**config.mk**
```make
export PLATFORM = asap7
export DESIGN_NAME = i2c_temp_poller_flat
export DESIGN_NICKNAME = d
export VERILOG_FILES = /design/src/rtl/i2c_pkg.sv /design/src/rtl/i2c_temp_poller_if.sv /design/src/rtl/i2c_temp_poller.sv /design/src/flat_wrapper.sv
export SDC_FILE = /design/constraint.sdc
export NUM_CORES = 1
export LEC_CHECK = 0
export ABC_AREA = 1
export BUFFER_PORTS_ARGS = -buffer_cell BUFx4_ASAP7_75t_R
export CORE_MARGIN = 1
export CORE_UTILIZATION = 55
export CORNER = BC
export DETAILED_ROUTE_END_ITERATION = 16
export GPL_TIMING_DRIVEN = 0
export PLACE_DENSITY_LB_ADDON = 0.12
export SLEW_MARGIN = 20
export SYNTH_ARGS = -nofsm -noshare
export SYNTH_HDL_FRONTEND = slang
export SYNTH_SLANG_ARGS = --single-unit
```
**constraint.sdc**
```tcl
# times in ps, capacitances in fF
create_clock -name clk -period 250 [get_ports clk]
set_input_delay 25 -clock clk [delete_from_list [all_inputs] [get_ports clk]]
set_output_delay 25 -clock clk [all_outputs]
set_load 3 [all_outputs]
```
**src/rtl/i2c_pkg.sv**
```systemverilog
// Shared I2C definitions: poller state encoding and ADT7420 register map.
package i2c_pkg;

    typedef enum logic [2:0] {
        IDLE,
        REQ_MSB,
        WAIT_MSB,
        REQ_LSB,
        WAIT_LSB,
        UPDATE
    } poll_state_t;

    localparam logic [7:0] TEMP_MSB     = 8'h00;
    localparam logic [7:0] TEMP_LSB     = 8'h01;
    localparam logic [7:0] STATUS       = 8'h02;
    localparam logic [7:0] ID           = 8'h0B;
    localparam logic [6:0] ADT7420_ADDR = 7'h4B;

    function automatic logic [7:0] sat_inc8(input logic [7:0] value);
        return (value == 8'hFF) ? value : value + 8'd1;
    endfunction

endpackage

```
**src/rtl/i2c_temp_poller_if.sv**
```systemverilog
// Start/done handshake between the temperature poller and the I2C controller.
interface i2c_temp_poller_if;

    logic       ctrl_start;
    logic       ctrl_rw;
    logic [7:0] ctrl_addr;
    logic       ctrl_busy;
    logic       ctrl_done;
    logic       ctrl_error;
    logic [7:0] ctrl_rdata;

    modport master (
        output ctrl_start,
        output ctrl_rw,
        output ctrl_addr,
        input  ctrl_busy,
        input  ctrl_done,
        input  ctrl_error,
        input  ctrl_rdata
    );

    modport slave (
        input  ctrl_start,
        input  ctrl_rw,
        input  ctrl_addr,
        output ctrl_busy,
        output ctrl_done,
        output ctrl_error,
        output ctrl_rdata
    );

endinterface

```
**src/rtl/i2c_temp_poller.sv**
```systemverilog
// Periodic / on-demand ADT7420 temperature reader: fetches MSB then LSB through
// the controller handshake and publishes integer degrees plus sixteenths.
module i2c_temp_poller
    import i2c_pkg::*;
#(
    parameter int unsigned POLL_CYCLES = 25_000_000,
    parameter logic [7:0]  MSB_ADDR    = TEMP_MSB,
    parameter logic [7:0]  LSB_ADDR    = TEMP_LSB
) (
    input  logic                      clk,
    input  logic                      rst,
    input  logic                      enable,
    input  logic                      poll_now,
    i2c_temp_poller_if.master         ctrl,
    output logic [15:0]               temp_raw,
    output logic [8:0]                temp_int,
    output logic [3:0]                temp_frac,
    output logic                      temp_valid,
    output logic                      poll_error,
    output logic [7:0]                err_count,
    output logic                      poller_busy
);

    localparam int unsigned CNT_W = (POLL_CYCLES > 1) ? $clog2(POLL_CYCLES) : 1;
    localparam logic [CNT_W-1:0] CNT_LAST = CNT_W'(POLL_CYCLES - 1);

    poll_state_t      state;
    logic [CNT_W-1:0] interval_cnt;
    logic [7:0]       msb_shadow;
    logic [7:0]       lsb_shadow;

    always_ff @(posedge clk) begin
        if (rst) begin
            state           <= IDLE;
            interval_cnt    <= '0;
            msb_shadow      <= '0;
            lsb_shadow      <= '0;
            ctrl.ctrl_start <= 1'b0;
            ctrl.ctrl_rw    <= 1'b1;
            ctrl.ctrl_addr  <= MSB_ADDR;
            temp_raw        <= '0;
            temp_int        <= '0;
            temp_frac       <= '0;
            temp_valid      <= 1'b0;
            poll_error      <= 1'b0;
            err_count       <= '0;
            poller_busy     <= 1'b0;
        end else begin
            ctrl.ctrl_start <= 1'b0;
            temp_valid      <= 1'b0;
            poll_error      <= 1'b0;

            unique case (state)
                IDLE: begin
                    // Both triggers together still yield a single poll.
                    if (poll_now || (enable && interval_cnt == CNT_LAST)) begin
                        interval_cnt <= '0;
                        state        <= REQ_MSB;
                        poller_busy  <= 1'b1;
                    end else if (enable) begin
                        interval_cnt <= interval_cnt + 1'b1;
                    end else begin
                        interval_cnt <= '0;
                    end
                end

                REQ_MSB: begin
                    if (!ctrl.ctrl_busy) begin
                        ctrl.ctrl_start <= 1'b1;
                        ctrl.ctrl_addr  <= MSB_ADDR;
                        state           <= WAIT_MSB;
                    end
                end

                WAIT_MSB: begin
                    if (ctrl.ctrl_error) begin
                        poll_error  <= 1'b1;
                        err_count   <= sat_inc8(err_count);
                        state       <= IDLE;
                        poller_busy <= 1'b0;
                    end else if (ctrl.ctrl_done) begin
                        msb_shadow <= ctrl.ctrl_rdata;
                        state      <= REQ_LSB;
                    end
                end

                REQ_LSB: begin
                    if (!ctrl.ctrl_busy) begin
                        ctrl.ctrl_start <= 1'b1;
                        ctrl.ctrl_addr  <= LSB_ADDR;
                        state           <= WAIT_LSB;
                    end
                end

                WAIT_LSB: begin
                    if (ctrl.ctrl_error) begin
                        poll_error  <= 1'b1;
                        err_count   <= sat_inc8(err_count);
                        state       <= IDLE;
                        poller_busy <= 1'b0;
                    end else if (ctrl.ctrl_done) begin
                        lsb_shadow <= ctrl.ctrl_rdata;
                        state      <= UPDATE;
                    end
                end

                UPDATE: begin
                    // All three views load from the shadows together, so no
                    // consumer ever sees an old/new byte mix.
                    temp_raw    <= {msb_shadow, lsb_shadow};
                    temp_int    <= {msb_shadow, lsb_shadow[7]};
                    temp_frac   <= lsb_shadow[6:3];
                    temp_valid  <= 1'b1;
                    state       <= IDLE;
                    poller_busy <= 1'b0;
                end

                default: begin
                    state       <= IDLE;
                    poller_busy <= 1'b0;
                end
            endcase
        end
    end

endmodule

```
**src/flat_wrapper.sv**
```systemverilog
// flat-port wrapper written by rule: the top's interface ports become plain ports
module i2c_temp_poller_flat import i2c_pkg::*;
#(
    parameter int unsigned POLL_CYCLES = 25_000_000,
    parameter logic [7:0]  MSB_ADDR    = TEMP_MSB,
    parameter logic [7:0]  LSB_ADDR    = TEMP_LSB
)
  (clk, rst, enable, poll_now, temp_raw, temp_int, temp_frac, temp_valid, poll_error, err_count, poller_busy, ctrl_ctrl_start, ctrl_ctrl_rw, ctrl_ctrl_addr, ctrl_ctrl_busy, ctrl_ctrl_done, ctrl_ctrl_error, ctrl_ctrl_rdata);
  i2c_temp_poller_if ctrl_i ();
  input  logic clk;
  input  logic rst;
  input  logic enable;
  input  logic poll_now;
  output logic [15:0] temp_raw;
  output logic [8:0] temp_int;
  output logic [3:0] temp_frac;
  output logic temp_valid;
  output logic poll_error;
  output logic [7:0] err_count;
  output logic poller_busy;
  output wire logic [$bits(ctrl_i.ctrl_start)-1:0] ctrl_ctrl_start;
  output wire logic [$bits(ctrl_i.ctrl_rw)-1:0] ctrl_ctrl_rw;
  output wire logic [$bits(ctrl_i.ctrl_addr)-1:0] ctrl_ctrl_addr;
  input wire logic [$bits(ctrl_i.ctrl_busy)-1:0] ctrl_ctrl_busy;
  input wire logic [$bits(ctrl_i.ctrl_done)-1:0] ctrl_ctrl_done;
  input wire logic [$bits(ctrl_i.ctrl_error)-1:0] ctrl_ctrl_error;
  input wire logic [$bits(ctrl_i.ctrl_rdata)-1:0] ctrl_ctrl_rdata;
  assign ctrl_ctrl_start = ctrl_i.ctrl_start;
  assign ctrl_ctrl_rw = ctrl_i.ctrl_rw;
  assign ctrl_ctrl_addr = ctrl_i.ctrl_addr;
  assign ctrl_i.ctrl_busy = ctrl_ctrl_busy;
  assign ctrl_i.ctrl_done = ctrl_ctrl_done;
  assign ctrl_i.ctrl_error = ctrl_ctrl_error;
  assign ctrl_i.ctrl_rdata = ctrl_ctrl_rdata;
  i2c_temp_poller #(.POLL_CYCLES(POLL_CYCLES), .MSB_ADDR(MSB_ADDR), .LSB_ADDR(LSB_ADDR)) u_core (.clk(clk), .rst(rst), .enable(enable), .poll_now(poll_now), .ctrl(ctrl_i), .temp_raw(temp_raw), .temp_int(temp_int), .temp_frac(temp_frac), .temp_valid(temp_valid), .poll_error(poll_error), .err_count(err_count), .poller_busy(poller_busy));
endmodule
```
==> flow_metrics.py, run 1 <==
metrics = {
    "grt": {
        "grt_usage_pct": 8.16,
        "gr-total-overflow": 0,
        "grt_pass1_vias": 3606,
        "grt_max_degree": 13,
        "grt_pass1_wl_um": 1580,
    },
    "placed_design": {
        "gp_congestion": 0.520,
        "hpwl_um": 715,
        "port_buffers": 55,
        "post-place-cells": 599,
    },
    "synth": {
        "synth_cells": 464,
        "netlist_top_cells_count": "78 x INVx1, 73 x DFFHQNx1, 66 x NAND2x1",
        "synthDistinctLibCells": 30,
        "synth_area_per_cell_um2": 0.120,
        "ys_seq_area_share_pct": 38.2,
        "async_reset_ff_share_pct": 0,
        "netlist.area_leader.share_pct": 38.2,
        "synth_seq_cells": 73,
        "yosysTopAreaCell": "DFFHQNx1",
        "ys_warn_count": 1,
        "synth_area_leaders": "DFFHQNx1 38%, NAND2x1 10%, NOR2x1 9.6%",
        "synth_area_um2": 55.8,
        "ys.flop_type": "DFFHQNx1",
        "synth.most_common_cell": "INVx1",
    },
    "min_path": {
        "min_path_type": "in -> reg",
        "holdPathStages": 3,
        "min_to": "u_core.state[2]",
        "holdCritStartpoint": "ctrl_ctrl_done",
    },
    "finish": {
        "n_antenna_cell": 0,
        "drive_gt1_share_pct": 35.3,
        "syn_to_final_growth_pct": 19.4,
        "nNetsFinal": 564,
        "final_cells": 627,
    },
    "worst_setup_path": {
        "timing.reg2reg.setup_slack_ps": 39,
        "reg2reg_to": "u_core.interval_cnt[11]",
        "reg2reg_depth": 8,
        "crit_path_end_kind": "flip-flop",
        "reg2reg_from": "u_core.interval_cnt[0]",
        "required_ps": 288,
        "worstPathArrival_ps": 249,
        "critPathKind": "reg -> reg",
        "path_max_fanout": 6,
        "critPathLaunchType": "flip-flop",
    },
    "route": {
        "post-route-drc-count": 0,
        "drtIter0Drc": 47,
        "vias": 3685,
        "wl_per_cell_um": 1.48,
        "ant_nets": 0,
        "drt-total-wl_um": 928,
        "drt-vias-per-instance": 5.88,
        "dr.pass1.iters": 3,
    },
    "flow_run": {
        "maxCapViolCount": 0,
    },
    "timing": {
        "timing.final.crit_share_pct": 84.6,
        "rsz0062_at_grt": "no",
        "fin_tns_setup_ps": 0,
        "maxSlewHeadroom_pct": 81.1,
        "fin_crit_ps": 211,
        "skew_ps": 5.06,
        "finalSetupViolCount": 0,
        "tightestPinTransition_ps": 60.4,
        "fmax_ghz": 4.73,
        "drv_slew": 0,
        "hold_violations": 0,
    },
    "floorplan": {
        "dieArea_um2": 146,
        "fp-row-count": 37,
        "num_io_pins": 65,
        "die_h_um": 12.1,
        "fp.dieW_um": 12.1,
        "start_util_pct": 55.6,
        "core_area_um2": 100,
    },
    "clock_tree": {
        "htree_levels": 3,
        "clk_path_buf_depth": 2,
        "cts_made_buffers": 9,
        "numClockSinks": 73,
        "clockRootBuffer": "BUFx2",
        "clk_latency_ps": 48,
        "cts_tree": "done",
        "cts.clk_slew.worst_paths_ps": 28,
        "post_cts_resize_count": 0,
    },
    "power_and_ir_drop": {
        "p_leak_uw": 0.0428,
        "pwr_density_cell_mw_per_mm2": 17700,
        "peakVddDrop_uv": 7490,
    },
    "run_status": {
        "outcome": "completed",
    },
}
## layer usage
layer	part of all wire, %	vias up	track usage, %	wire length (um)
M1	-	1592	-	-
M2	42	1903	17.7	392
M3	49	148	16.8	451
M4	5.6	42	2.47	52
M5	3.3	0	2.84	31
M6	0	0	0	0
M7	0	-	0	0
## state kept, by name (all words and copies together), names as in the netlist
signal                  cells
u_core.temp_frac            3
u_core.lsb_shadow           8
u_core.ctrl.ctrl_addr       1
u_core.msb_shadow           8
u_core.temp_raw             5
u_core.temp_valid           1
u_core.interval_cnt        25
u_core.ctrl.ctrl_start      1
u_core.poller_busy          1
u_core.state                3
u_core.poll_error           1
u_core.temp_int             8
u_core.err_count            8
## area by class of cell
type	count	area, um2
Timing Repair Buffer	68	6.56
Tie cell	8	0.350
Sequential cell	73	21.3
Clock buffer	13	1.68
Clock inverter	2	0.175
Fill cell	542	33.7
Multi-Input combinational cell	272	27.9
Buffer	37	3.00
Inverter	80	3.53
Tap cell	74	2.16
## layout by cell type, fill, tap and decap left out
cell | Yosys | routed
AO32x1 | 1 | 1
NOR3x1 | 2 | 2
OR5x1 | 1 | 1
DFFHQNx1 | 73 | 73
NAND2x2 | 3 | 3
TIEHIx1 | 1 | 1
NOR2x2 | 4 | 4
AND3x1 | 24 | 24
BUFx24 | 0 | 1
INVx2 | 2 | 2
BUFx12 | 0 | 2
NAND3x1 | 6 | 6
INVx5 | 0 | 1
BUFx4f | 1 | 2
XNOR2x2 | 1 | 1
TIELOx1 | 1 | 7
OA211x2 | 32 | 32
INVx1 | 78 | 78
AND4x1 | 5 | 5
BUFx6f | 3 | 3
AND2x2 | 11 | 11
BUFx3 | 3 | 3
AOI21x1 | 12 | 12
NAND2x1 | 66 | 66
AOI211x1 | 1 | 1
AO22x1 | 1 | 1
BUFx4 | 0 | 55
OR4x1 | 1 | 1
OA21x2 | 7 | 7
XOR2x2 | 15 | 15
BUFx2 | 30 | 52
OAI21x1 | 9 | 9
INVx3 | 0 | 1
NOR2x1 | 61 | 61
AO21x1 | 9 | 9
## worst max path at each step
stage                                       start                 endpoint  slack (ps)
final                      u_core.interval_cnt[0]  u_core.interval_cnt[11]          39
after detailed placement   u_core.interval_cnt[0]  u_core.interval_cnt[11]          42
after CTS                  u_core.interval_cnt[0]  u_core.interval_cnt[11]          40
after global placement    u_core.interval_cnt[13]   u_core.interval_cnt[6]          42
after floorplan            u_core.interval_cnt[0]  u_core.interval_cnt[11]          55
after global routing       u_core.interval_cnt[0]  u_core.interval_cnt[11]          30
## critical path: stages, from the launching register on
cell and delay, ps:
DFFHQNx1 53, NOR2x2 21, NAND2x1 19, NOR2x1 22, NAND2x2 14, NOR2x1 19, NAND3x1 19, XOR2x2 25
NOR2x1 7
## metrics by stage
| step | worst slack, ps | hold WS (ps) | instance area (um2) | total power (uW) | utilization, % |
|---|---|---|---|---|---|
| finish | 38.6 | 8.46 | 66.6 | 1180 | 66.4 |
| global route | 29.6 | 4.70 | 66.6 | 1210 | 66.4 |
| CTS | 39.8 | 0.195 | 66.1 | 1180 | 65.9 |
| detailed placement | 42.2 | 36.4 | 63.8 | 863 | 63.6 |
| global placement | 42.0 | 36.0 | 63.8 | 860 | 63.6 |
| floorplan | 55.0 | 28.5 | 56.0 | 807 | - |
## report_power, final
group / leakage (uW) / internal, uW / switching (uW)
logic: 0.0293 / 142 / 198
clock network: 0.00152 / 170 / 160
registers: 0.0120 / 487 / 21.6
## cell families after synthesis
family	Yosys count	synth area share, %
AOI/OAI and AO/OA	72	14.5
other	2	0.157
xor gates and xnor gates	16	4.60
DFF	73	38.2
buffers and inverters	117	11.7
and+or+nand+nor	184	30.8
## timing repair
action,4_1_cts,5_1_grt
endpoints found under the hold margin,12,13
setup buffers,0,0
hold buffers,6,7
No activity file was read; power rests on OpenSTA's default activity.
==> inputs of run 2 (changes only) <==
CORE_UTILIZATION = 52   (was 55)
clock period = 176 ps   (was 250 ps; I/O delays follow)
==> flow_metrics.py, run 2 (synthesis results as in run 1) <==
metrics = {
    "run_status": {
        "outcome": "complete, but fails checks",
        "violations": "negative setup slack",
    },
    "worst_setup_path": {
        "critPathMostFrequentCell": "NOR2x1",
        "worstPathArrival_ps": 227,
        "max_stage_delay_ps": 46,
        "path_max_fanout": 6,
        "critPathKind": "reg -> reg",
        "crit_chain": "INVx2 -> NAND2x1 -> NOR2x1 -> NAND2x1 -> NOR2x1 -> AOI21x1 -> AND2x2 -> OAI21x1 -> BUFx3 -> NOR2x1",
        "critPathLaunchType": "flip-flop",
        "crit_path_end_kind": "flip-flop",
        "crit_slowest_cell": "DFFHQNx1",
        "path_buf_inv": 2,
        "crit_family": "simple AND/OR/NAND/NOR gates",
        "required_ps": 215,
    },
    "grt": {
        "gr-total-overflow": 0,
        "grt_usage_pct": 8.64,
        "grt_max_degree": 17,
        "grt_pass1_wl_um": 1720,
        "grt_pass1_vias": 3896,
    },
    "floorplan": {
        "start_util_pct": 52.7,
        "fp.dieW_um": 12.4,
        "core_area_um2": 106,
        "dieArea_um2": 153,
        "num_io_pins": 65,
        "die_h_um": 12.4,
        "fp-row-count": 38,
    },
    "finish": {
        "top_register": "u_core.interval_cnt",
        "final_common_cell": "INVx1",
        "drive_gt1_share_pct": 46.7,
        "n_antenna_cell": 0,
        "postLayoutCellArea_um2": 74.0,
        "final_cell_mix": "72 x INVx1, 70 x DFFHQNx1, 61 x NAND2x1, 57 x BUFx3, 55 x BUFx4",
        "nNetsFinal": 622,
        "final_cells": 688,
        "fin_util_pct": 69.9,
        "syn_to_final_growth_pct": 32.6,
        "largest_reg_flops": 25,
    },
    "route": {
        "post-route-drc-count": 0,
        "wl_m3_um": 532,
        "vias": 3979,
        "m4_length_um": 73,
        "ant_nets": 0,
        "drtIter0Drc": 55,
        "drt-total-wl_um": 1040,
        "drt-vias-per-instance": 5.78,
        "dr.pass1.iters": 4,
        "m2_length_um": 387,
        "wl_per_cell_um": 1.50,
    },
    "min_path": {
        "min_path_type": "in -> reg",
    },
    "timing": {
        "drv_slew": 0,
        "timing.final.crit_share_pct": 107,
        "hold_violations": 0,
        "rsz0062_at_grt": "yes",
        "finalSetupViolCount": 24,
        "final.setup.worst_slack_ps": -12.0,
        "tightestPinTransition_ps": 54.5,
        "maxSlewHeadroom_pct": 83.0,
        "fin_crit_ps": 188,
        "skew_ps": 4.51,
        "fmax_ghz": 5.32,
        "fin_tns_setup_ps": -224,
    },
    "clock_tree": {
        "clk_latency_ps": 47,
        "clockRootBuffer": "BUFx2",
        "cts.clk_slew.worst_paths_ps": 28,
        "numClockSinks": 73,
        "cts_tree": "done",
        "cts_made_buffers": 9,
        "htree_levels": 3,
        "clk_path_buf_depth": 2,
    },
    "placed_design": {
        "gp_congestion": 0.524,
        "port_buffers": 55,
        "post-place-cells": 601,
        "dpl_worst_slack_ps": -31.3,
        "place_area_um2": 64.5,
        "hpwl_um": 726,
    },
    "power_and_ir_drop": {
        "p_leak_uw": 0.0522,
        "clkPwrFrac_pct": 25.1,
        "combPwrFrac_pct": 36.6,
        "pwr-share-seq_pct": 38.3,
        "p_switching_uw": 604,
        "peakVddDrop_uv": 10400,
        "switching_share_pct": 32.1,
        "intPower_uw": 1280,
        "pwr_density_cell_mw_per_mm2": 25400,
    },
    "flow_run": {
        "maxCapViolCount": 0,
    },
}
==> run 2: cell types whose count changed in the layout (fill, tap and decap cells not counted), moves of 3 or more <==
| cell | delta |
|---|---|
| BUFx3 | +54 |
| NOR2x1 | -11 |
| NOR2x2 | +11 |
| BUFx6f | +7 |
| INVx1 | -6 |
| INVx2 | +5 |
| NAND2x1 | -5 |
| NAND2x2 | +5 |
| AND3x1 | -4 |
| AND3x4 | +3 |
| DFFHQNx1 | -3 |
| DFFHQNx2 | +3 |
==> run 2: final timing paths <==
path / start / to / slack (ps) / cells after the start
min: enable / u_core.interval_cnt[23] / 6 / 4
max reg2reg: u_core.interval_cnt[16] / u_core.interval_cnt[20] / -12 / 10
min reg2reg: u_core.poller_busy / u_core.poller_busy / 37 / 1
max: u_core.interval_cnt[16] / u_core.interval_cnt[20] / -12 / 10
==> run 2: worst register-to-register path, stage by stage, from the launching register on <==
cell,delay (ps)
DFFHQNx1,46
INVx2,9
NAND2x1,12
NOR2x1,10
NAND2x1,10
NOR2x1,9
AOI21x1,12
AND2x2,17
OAI21x1,19
BUFx3,27
NOR2x1,9
==> run 2: area by class of cell <==
type	count	area, um2
tie	8	0.350
buffer	36	3.18
tap	76	2.22
multi-input combinational	272	29.5
inverter	80	3.66
clock buffer	14	1.71
sequential	73	21.3
fill	593	31.8
clock inverter	2	0.175
timing repair buffer	127	11.9
==> run 2: power groups by stage <==
stage / logic (uW) / registers [uW] / clock network, uW
finish: 689 / 722 / 472
global route: 716 / 725 / 496
CTS: 646 / 723 / 479
detailed placement: 490 / 750 / 0
global placement: 488 / 750 / 0
floorplan: 412 / 748 / 0
==> run 2: per-layer routing <==
metal	track usage, %	up-vias	share of wire (%)
M1	-	1708	-
M2	17.9	2075	37
M3	18.5	152	51
M4	2.17	44	7.1
M5	3.45	0	4.0
M6	0	0	0
M7	0	-	0
==> run 2: metrics by stage <==
stage	hold WS [ps]	power, uW
floorplan	21.1	1160
global placement	35.0	1240
detailed placement	35.2	1240
CTS	0.532	1850
global route	1.75	1940
finish	5.79	1880
==> run 2: repair_timing <==
item,CTS,global route
resized for setup,20,15
setup buffers,39,16
pin swaps,19,25
endpoints found under the hold margin,27,1
setup endpoints to repair,53,52
cloned,3,0
hold buffers,13,1
